`src/rtl/paint_display_pipeline_if.sv`:
```
// Display bus for paint_display_pipeline: layer inputs, fetch address, VGA pins.
// master = the display pipeline, slave = canvas/cursor sources and the DAC side.
interface paint_display_pipeline_if #(
    parameter int WIDTH       = 640,
    parameter int HEIGHT      = 480,
    parameter int COLOR_WIDTH = 3
);
    localparam int XW = $clog2(WIDTH);
    localparam int YW = $clog2(HEIGHT);

    logic                   color_toggle;
    logic [COLOR_WIDTH-1:0] current_color;
    logic [7:0]             camera_r;
    logic [7:0]             camera_g;
    logic [7:0]             camera_b;
    logic [COLOR_WIDTH-1:0] cursor_color;
    logic                   cursor_visible;
    logic [COLOR_WIDTH-1:0] canvas1_color;
    logic                   canvas1_visible;
    logic [COLOR_WIDTH-1:0] canvas2_color;
    logic                   canvas2_visible;
    logic [COLOR_WIDTH-1:0] canvas3_color;
    logic                   canvas3_visible;
    logic [COLOR_WIDTH-1:0] canvas4_color;
    logic                   canvas4_visible;
    logic [XW-1:0]          request_x;
    logic [YW-1:0]          request_y;
    logic [7:0]             VGA_R;
    logic [7:0]             VGA_G;
    logic [7:0]             VGA_B;
    logic                   VGA_CLK;
    logic                   VGA_HS;
    logic                   VGA_VS;
    logic                   VGA_BLANK_n;
    logic                   VGA_SYNC_n;

    modport master (
        input  color_toggle, camera_r, camera_g, camera_b,
        input  cursor_color, cursor_visible,
        input  canvas1_color, canvas1_visible, canvas2_color, canvas2_visible,
        input  canvas3_color, canvas3_visible, canvas4_color, canvas4_visible,
        output current_color, request_x, request_y,
        output VGA_R, VGA_G, VGA_B, VGA_CLK, VGA_HS, VGA_VS,
        output VGA_BLANK_n, VGA_SYNC_n
    );

    modport slave (
        output color_toggle, camera_r, camera_g, camera_b,
        output cursor_color, cursor_visible,
        output canvas1_color, canvas1_visible, canvas2_color, canvas2_visible,
        output canvas3_color, canvas3_visible, canvas4_color, canvas4_visible,
        input  current_color, request_x, request_y,
        input  VGA_R, VGA_G, VGA_B, VGA_CLK, VGA_HS, VGA_VS,
        input  VGA_BLANK_n, VGA_SYNC_n
    );
endinterface

```
`src/rtl/paint_display_pipeline.sv`:
```
// Paint system display back-end: brush colour selector, layer compositor
// and 640x480@60 VGA timing from a 50 MHz clock (pixel rate clk/2).
module paint_display_pipeline #(
    parameter int WIDTH       = 640,
    parameter int HEIGHT      = 480,
    parameter int COLOR_WIDTH = 3
) (
    input logic clk,
    input logic reset_n,
    paint_display_pipeline_if.master bus
);
    localparam int XW = $clog2(WIDTH);
    localparam int YW = $clog2(HEIGHT);
    localparam int HW = $clog2(WIDTH + 160);
    localparam int VW = $clog2(HEIGHT + 45);

    localparam logic [HW-1:0] H_ACT = HW'(WIDTH);
    localparam logic [HW-1:0] H_SYNC_BEG = HW'(WIDTH + 16);
    localparam logic [HW-1:0] H_SYNC_END = HW'(WIDTH + 111);
    localparam logic [HW-1:0] H_MAX = HW'(WIDTH + 159);
    localparam logic [VW-1:0] V_ACT = VW'(HEIGHT);
    localparam logic [VW-1:0] V_SYNC_BEG = VW'(HEIGHT + 10);
    localparam logic [VW-1:0] V_SYNC_END = VW'(HEIGHT + 11);
    localparam logic [VW-1:0] V_MAX = VW'(HEIGHT + 44);

    localparam logic [COLOR_WIDTH-1:0] COLOR_FIRST = COLOR_WIDTH'(1);
    localparam logic [COLOR_WIDTH-1:0] COLOR_LAST = COLOR_WIDTH'(7);

    logic [COLOR_WIDTH-1:0] color;
    logic                   toggle_prev;

    // Brush colour cycles 1..7 on each rising edge of the toggle level.
    always_ff @(posedge clk or negedge reset_n) begin
        if (!reset_n) begin
            color       <= COLOR_FIRST;
            toggle_prev <= 1'b0;
        end else begin
            toggle_prev <= bus.color_toggle;
            if (bus.color_toggle && !toggle_prev) begin
                color <= (color == COLOR_LAST) ? COLOR_FIRST
                                               : color + COLOR_WIDTH'(1);
            end
        end
    end

    assign bus.current_color = color;

    logic [COLOR_WIDTH-1:0] sel;
    logic [23:0]            pixel;

    always_comb begin
        sel = '0;
        if (bus.cursor_visible && bus.cursor_color != '0)
            sel = bus.cursor_color;
        else if (bus.canvas4_visible && bus.canvas4_color != '0)
            sel = bus.canvas4_color;
        else if (bus.canvas3_visible && bus.canvas3_color != '0)
            sel = bus.canvas3_color;
        else if (bus.canvas2_visible && bus.canvas2_color != '0)
            sel = bus.canvas2_color;
        else if (bus.canvas1_visible && bus.canvas1_color != '0)
            sel = bus.canvas1_color;
    end

    // Index 0 (no layer won) falls through to the camera background.
    always_comb begin
        pixel = {bus.camera_r, bus.camera_g, bus.camera_b};
        case (int'(sel))
            1:       pixel = 24'h000000;
            2:       pixel = 24'hFFFFFF;
            3:       pixel = 24'hFF0000;
            4:       pixel = 24'h00FF00;
            5:       pixel = 24'h0000FF;
            6:       pixel = 24'hFFFF00;
            7:       pixel = 24'hFF00FF;
            default: pixel = {bus.camera_r, bus.camera_g, bus.camera_b};
        endcase
    end

    logic          pix_en;
    logic [HW-1:0] hcount;
    logic [VW-1:0] vcount;
    logic          active;
    logic          hs;
    logic          vs;
    logic [23:0]   rgb_q;
    logic          hs_q;
    logic          vs_q;
    logic          blank_q;

    assign active = (hcount < H_ACT) && (vcount < V_ACT);
    assign hs = !((hcount >= H_SYNC_BEG) && (hcount <= H_SYNC_END));
    assign vs = !((vcount >= V_SYNC_BEG) && (vcount <= V_SYNC_END));

    always_ff @(posedge clk or negedge reset_n) begin
        if (!reset_n) begin
            pix_en  <= 1'b0;
            hcount  <= '0;
            vcount  <= '0;
            rgb_q   <= '0;
            hs_q    <= 1'b1;
            vs_q    <= 1'b1;
            blank_q <= 1'b0;
        end else begin
            pix_en <= !pix_en;
            if (pix_en) begin
                if (hcount == H_MAX) begin
                    hcount <= '0;
                    vcount <= (vcount == V_MAX) ? '0 : vcount + 1'b1;
                end else begin
                    hcount <= hcount + 1'b1;
                end
                rgb_q   <= active ? pixel : 24'h000000;
                hs_q    <= hs;
                vs_q    <= vs;
                blank_q <= active;
            end
        end
    end

    // Fetch address is clamped outside the active window.
    assign bus.request_x = active ? hcount[XW-1:0] : '0;
    assign bus.request_y = active ? vcount[YW-1:0] : '0;

    assign bus.VGA_R       = rgb_q[23:16];
    assign bus.VGA_G       = rgb_q[15:8];
    assign bus.VGA_B       = rgb_q[7:0];
    assign bus.VGA_CLK     = pix_en;
    assign bus.VGA_HS      = hs_q;
    assign bus.VGA_VS      = vs_q;
    assign bus.VGA_BLANK_n = blank_q;
    assign bus.VGA_SYNC_n  = 1'b0;
endmodule

```
`src/flat_wrapper.sv`:
```
// flat-port wrapper written by rule: the top's interface ports become plain ports
module paint_display_pipeline_flat 
#(
    parameter int WIDTH       = 640,
    parameter int HEIGHT      = 480,
    parameter int COLOR_WIDTH = 3
)
  (clk, reset_n, bus_color_toggle, bus_camera_r, bus_camera_g, bus_camera_b, bus_cursor_color, bus_cursor_visible, bus_canvas1_color, bus_canvas1_visible, bus_canvas2_color, bus_canvas2_visible, bus_canvas3_color, bus_canvas3_visible, bus_canvas4_color, bus_canvas4_visible, bus_current_color, bus_request_x, bus_request_y, bus_VGA_R, bus_VGA_G, bus_VGA_B, bus_VGA_CLK, bus_VGA_HS, bus_VGA_VS, bus_VGA_BLANK_n, bus_VGA_SYNC_n);
  paint_display_pipeline_if #(.WIDTH(WIDTH), .HEIGHT(HEIGHT), .COLOR_WIDTH(COLOR_WIDTH)) bus_i ();
  input logic clk;
  input logic reset_n;
  input wire logic [$bits(bus_i.color_toggle)-1:0] bus_color_toggle;
  input wire logic [$bits(bus_i.camera_r)-1:0] bus_camera_r;
  input wire logic [$bits(bus_i.camera_g)-1:0] bus_camera_g;
  input wire logic [$bits(bus_i.camera_b)-1:0] bus_camera_b;
  input wire logic [$bits(bus_i.cursor_color)-1:0] bus_cursor_color;
  input wire logic [$bits(bus_i.cursor_visible)-1:0] bus_cursor_visible;
  input wire logic [$bits(bus_i.canvas1_color)-1:0] bus_canvas1_color;
  input wire logic [$bits(bus_i.canvas1_visible)-1:0] bus_canvas1_visible;
  input wire logic [$bits(bus_i.canvas2_color)-1:0] bus_canvas2_color;
  input wire logic [$bits(bus_i.canvas2_visible)-1:0] bus_canvas2_visible;
  input wire logic [$bits(bus_i.canvas3_color)-1:0] bus_canvas3_color;
  input wire logic [$bits(bus_i.canvas3_visible)-1:0] bus_canvas3_visible;
  input wire logic [$bits(bus_i.canvas4_color)-1:0] bus_canvas4_color;
  input wire logic [$bits(bus_i.canvas4_visible)-1:0] bus_canvas4_visible;
  output wire logic [$bits(bus_i.current_color)-1:0] bus_current_color;
  output wire logic [$bits(bus_i.request_x)-1:0] bus_request_x;
  output wire logic [$bits(bus_i.request_y)-1:0] bus_request_y;
  output wire logic [$bits(bus_i.VGA_R)-1:0] bus_VGA_R;
  output wire logic [$bits(bus_i.VGA_G)-1:0] bus_VGA_G;
  output wire logic [$bits(bus_i.VGA_B)-1:0] bus_VGA_B;
  output wire logic [$bits(bus_i.VGA_CLK)-1:0] bus_VGA_CLK;
  output wire logic [$bits(bus_i.VGA_HS)-1:0] bus_VGA_HS;
  output wire logic [$bits(bus_i.VGA_VS)-1:0] bus_VGA_VS;
  output wire logic [$bits(bus_i.VGA_BLANK_n)-1:0] bus_VGA_BLANK_n;
  output wire logic [$bits(bus_i.VGA_SYNC_n)-1:0] bus_VGA_SYNC_n;
  assign bus_i.color_toggle = bus_color_toggle;
  assign bus_i.camera_r = bus_camera_r;
  assign bus_i.camera_g = bus_camera_g;
  assign bus_i.camera_b = bus_camera_b;
  assign bus_i.cursor_color = bus_cursor_color;
  assign bus_i.cursor_visible = bus_cursor_visible;
  assign bus_i.canvas1_color = bus_canvas1_color;
  assign bus_i.canvas1_visible = bus_canvas1_visible;
  assign bus_i.canvas2_color = bus_canvas2_color;
  assign bus_i.canvas2_visible = bus_canvas2_visible;
  assign bus_i.canvas3_color = bus_canvas3_color;
  assign bus_i.canvas3_visible = bus_canvas3_visible;
  assign bus_i.canvas4_color = bus_canvas4_color;
  assign bus_i.canvas4_visible = bus_canvas4_visible;
  assign bus_current_color = bus_i.current_color;
  assign bus_request_x = bus_i.request_x;
  assign bus_request_y = bus_i.request_y;
  assign bus_VGA_R = bus_i.VGA_R;
  assign bus_VGA_G = bus_i.VGA_G;
  assign bus_VGA_B = bus_i.VGA_B;
  assign bus_VGA_CLK = bus_i.VGA_CLK;
  assign bus_VGA_HS = bus_i.VGA_HS;
  assign bus_VGA_VS = bus_i.VGA_VS;
  assign bus_VGA_BLANK_n = bus_i.VGA_BLANK_n;
  assign bus_VGA_SYNC_n = bus_i.VGA_SYNC_n;
  paint_display_pipeline #(.WIDTH(WIDTH), .HEIGHT(HEIGHT), .COLOR_WIDTH(COLOR_WIDTH)) u_core (.clk(clk), .reset_n(reset_n), .bus(bus_i));
endmodule
```
`config.mk`:
```
export PLATFORM = ihp-sg13g2
export DESIGN_NAME = paint_display_pipeline_flat
export DESIGN_NICKNAME = d
export VERILOG_FILES = /design/src/rtl/paint_display_pipeline_if.sv /design/src/rtl/paint_display_pipeline.sv /design/src/flat_wrapper.sv
export SDC_FILE = /design/constraint.sdc
export NUM_CORES = 1
export LEC_CHECK = 0
export BUFFER_PORTS_ARGS = -buffer_cell sg13g2_buf_2
export CAP_MARGIN = 30
export CORE_MARGIN = 20
export CORE_UTILIZATION = 35
export CTS_BUF_LIST = sg13g2_buf_8
export CTS_CLUSTER_DIAMETER = 40
export DETAILED_ROUTE_END_ITERATION = 8
export PLACE_DENSITY = 0.6
export SYNTH_ARGS = -nofsm -noshare
export SYNTH_HDL_FRONTEND = slang
export SYNTH_SLANG_ARGS = --single-unit
```
`constraint.sdc`:
```
create_clock -name clk -period 2.02 [get_ports clk]
set_clock_uncertainty 0.2 [all_clocks]
set_input_delay 0.202 -clock clk [delete_from_list [all_inputs] [get_ports clk]]
set_output_delay 0.202 -clock clk [all_outputs]
set_load 0.02 [all_outputs]
```
==> impl_metrics.yaml <==
routing:
  detailroute.via_count: 2267
  post_drt_via_cell_ratio: 5.54
  totalWireLength_um: 10500
  detailedRoute.firstIterationViolations: 105
  wl_per_cell_um: 25.8
  post-route-drc-count: 0
  drt_pre_antenna_iters: 4
  antenna_left: 0
die:
  taps: 0
  die_width_um: 157
  die_y_um: 157
  pin_count: 98
  floorplan.initialDensity_pct: 36.3
  floorplan.core_area_um2: 13300
  fp.dieArea_um2: 24800
  num_rows: 30
grt:
  gr-usage-metal3_pct: 9.99
  first_global_vias: 2468
  grt_util_metal2_pct: 14.1
  grt_first_pass_wirelength_um: 16200
  antenna_violations_before_repair: 0
  gr-usage-metal4_pct: 0
  grt_start_max_net_pins: 9
  global_route.usage.total_pct: 5.91
  gr_peak_layer: "Metal2"
  globalRouteOverflowTotal: 0
layout:
  finalNetCount: 454
  layoutNonFillerInstCount: 409
  multi_input_area_um2: 2060
  layout-drive-gt1-share_pct: 27.4
  seqCellArea_um2: 2550
  flow.area_growth_from_synthesis_pct: 24.2
  insertedDiodeCount: 0
  layout.filler_cells: 838
outcome:
  status: "finished clean"
critical_path:
  cp_slowest_cell: "sg13g2_nor4_2"
  critical_path.max_stage_delay_ps: 380
  worst_ep_arrival_time_ps: 1570
  cp_data_required_time_ps: 1870
  critical_path_s_most_frequent_cell: "sg13g2_nand2_1"
  cp_cell_sequence: "o21ai_1 > nand2_1 > nor2_2 > nand2_2 > nor4_2 > buf_8 > a22oi_1 > nand2_1"
  path_max_fanout: 8
  critPathLaunch: "u_core.hcount[8]"
  setup.worst_path.end_class: "flip-flop"
  critical_path.reg2reg.startpoint: "u_core.hcount[8]"
  critPathLaunchType: "flip-flop"
  cp_top_family: "simple AND/OR/NAND/NOR gates"
  critPathBufInv: 1
  worst-setup-path-type: "reg -> reg"
timing:
  slew_violations: 0
  tns_ps: 0
  final.setup.worst_slack_ps: 301
  timing.fmax_mhz: 582
  unrepaired_setup_endpoints_after_global_routing: "no"
  timing.final.crit_share_pct: 85.1
  hold_viol_final: 0
  max_slew_margin_pct: 84.4
  number_of_max_fanout_violations_in_the_final_report: 0
  timing_worst_slew_pin_value_ps: 391
  finalWorstPathRequiredPeriod_ps: 1720
  report.final.setup_viol: 0
place:
  dpl.cell_count: 395
  dp_hpwl_um: 8540
  portBuffers: 96
  finalWeightedCongestion: 0.567
  placement.setup.worst_slack_ps: 258
clock_network:
  clk_pin_slew_worst_paths_ps: 30
  cts_sinks: 52
  clock_tree.buffer_depth: 2
  cts_root_buffer: "sg13g2_buf_8"
  cts.repair.resized: 0
  cts_tree: "built"
  numCtsBuffers: 9
  htree_levels: 3
  clkLatencyLatePin_ps: 180
pwr:
  leakage_nw: 483
  power-per-cell-area_nw_per_um2: 403
  post-layout-total-power_w: 0.00242
  peakVddDrop_mv: 4.55
synth:
  postSynthCellCount: 290
  synth_area_um2: 4830
  post_synth_num_cell_types: 32
  yosys.area.top_type_share_pct: 52.8
  netlist_top_cells_area: "sg13g2_dfrbpq_1, sg13g2_nand2_1, sg13g2_o21ai_1, sg13g2_xnor2_1, sg13g2_and2_1"
  syn_avg_cell_area_um2: 16.6
  synth.net_count: 337
  synth_top_flop_cell: "sg13g2_dfrbpq_1"
  ys_seq_area_share_pct: 52.8
  total_number_of_yosys_warnings: 1
  postSynthRegisterBits: 52
  synth_area_leader_cell: "sg13g2_dfrbpq_1"
hold_path:
  worstHoldPathType: "in -> reg"
  min-delay-start: "bus_camera_b[7]"
job:
  cap_viol_max_count: 0
-- layer usage --
metal	part of all wire [%]	wire, µm
Metal5	0	0
Metal4	0.32	34
Metal3	45	4790
Metal2	54	5710
-- worst min-delay path: stages --
cell and delay, ps:
sg13g2_buf_2 50, sg13g2_a22oi_1 40, sg13g2_nand2_1 40
-- cell usage after synthesis, drive strengths merged (4+ instances only) --
library cell / instances
a21oi: 8
a221oi: 9
a22oi: 13
and2: 24
buf: 10
dfrbpq: 52
inv: 19
nand2: 43
nand3: 6
nand4: 4
nor2: 18
nor2b: 6
nor3: 6
nor4: 6
o21ai: 25
or2: 8
xnor2: 15
-- layout make-up --
class                           count  area share [%]
Clock buffer                        9            3.54
Clock inverter                      4           0.363
Inverter                           19            1.73
Multi-Input combinational cell    208            34.4
Sequential cell                    52            42.5
Tie cell                            1           0.121
Timing Repair Buffer              116            17.4
-- flip-flops by register name, summed over array words and instances, names as in the netlist --
| signal | count |
|---|---|
| u_core.rgb_q | 24 |
| u_core.hcount | 10 |
| u_core.vcount | 10 |
| u_core.bus.current_color | 3 |
| u_core.bus.VGA_BLANK_n | 1 |
| u_core.bus.VGA_CLK | 1 |
| u_core.bus.VGA_HS | 1 |
| u_core.bus.VGA_VS | 1 |
| u_core.toggle_prev | 1 |
-- metrics by stage --
stage	area [µm²]	util, %	hold slack (ps)
6_report	5990	45.1	19.7
3_3_place_gp	5740	43.3	79.8
3_5_place_dp	5740	43.3	81.1
5_1_grt	5990	45.1	7.13
4_1_cts	5990	45.1	5.84
2_1_floorplan	4830	-	34.2
-- kinds of logic after synthesis --
| family | Yosys count | share of synthesized area, % |
|---|---|---|
| and+or+nand+nor | 131 | 24.2 |
| other | 1 | 0.150 |
| AOI/OAI and AO/OA | 57 | 12.4 |
| xor gates and xnor gates | 18 | 5.41 |
| muxes | 2 | 0.752 |
| buffers and inverters | 29 | 4.36 |
| DFF | 52 | 52.8 |
-- power breakdown --
| group | internal, W | switching [W] |
|---|---|---|
| Clock | 0.000334 | 0.000252 |
| Combinational | 0.000129 | 0.000171 |
| Sequential | 0.00150 | 0.0000368 |
-- path summary, 6_finish.rpt --
check	endpoint	cells past startpoint	slack, ps
min	u_core.rgb_q[7]	3	20
max in group asynchronous	u_core.rgb_q[8]	3	1040
min reg2reg	u_core.rgb_q[10]	2	90
min in group asynchronous	u_core.hcount[7]	1	50
max	u_core.rgb_q[4]	8	300
max reg2reg	u_core.rgb_q[4]	8	300
-- cells in the final DEF, fill, tap and decap left out, types with 2 or more instances in the layout --
cell type and n:
sg13g2_inv_1 23, sg13g2_nand2_1 42, sg13g2_or3_1 2, sg13g2_xnor2_1 15
sg13g2_or2_1 8, sg13g2_a21o_1 2, sg13g2_nor4_1 4, sg13g2_nor4_2 2
sg13g2_xor2_1 3, sg13g2_a221oi_1 9, sg13g2_nor3_1 6, sg13g2_nor2_2 2
sg13g2_nor2b_1 6, sg13g2_o21ai_1 25, sg13g2_buf_2 96, sg13g2_and4_1 3
sg13g2_a21oi_1 8, sg13g2_a22oi_1 13, sg13g2_mux2_1 2, sg13g2_buf_8 10
sg13g2_and2_1 24, sg13g2_nor2_1 16, sg13g2_dfrbpq_1 52, sg13g2_nand3b_1 2
sg13g2_nand3_1 6, sg13g2_nand4_1 4, sg13g2_buf_1 18
-- repair_timing --
action                    in CTS  in global routing
hold endpoints to repair       1                  0
hold buffers                   1                  0
setup buffers                  0                  0
Power figures use the tool's default switching activity.
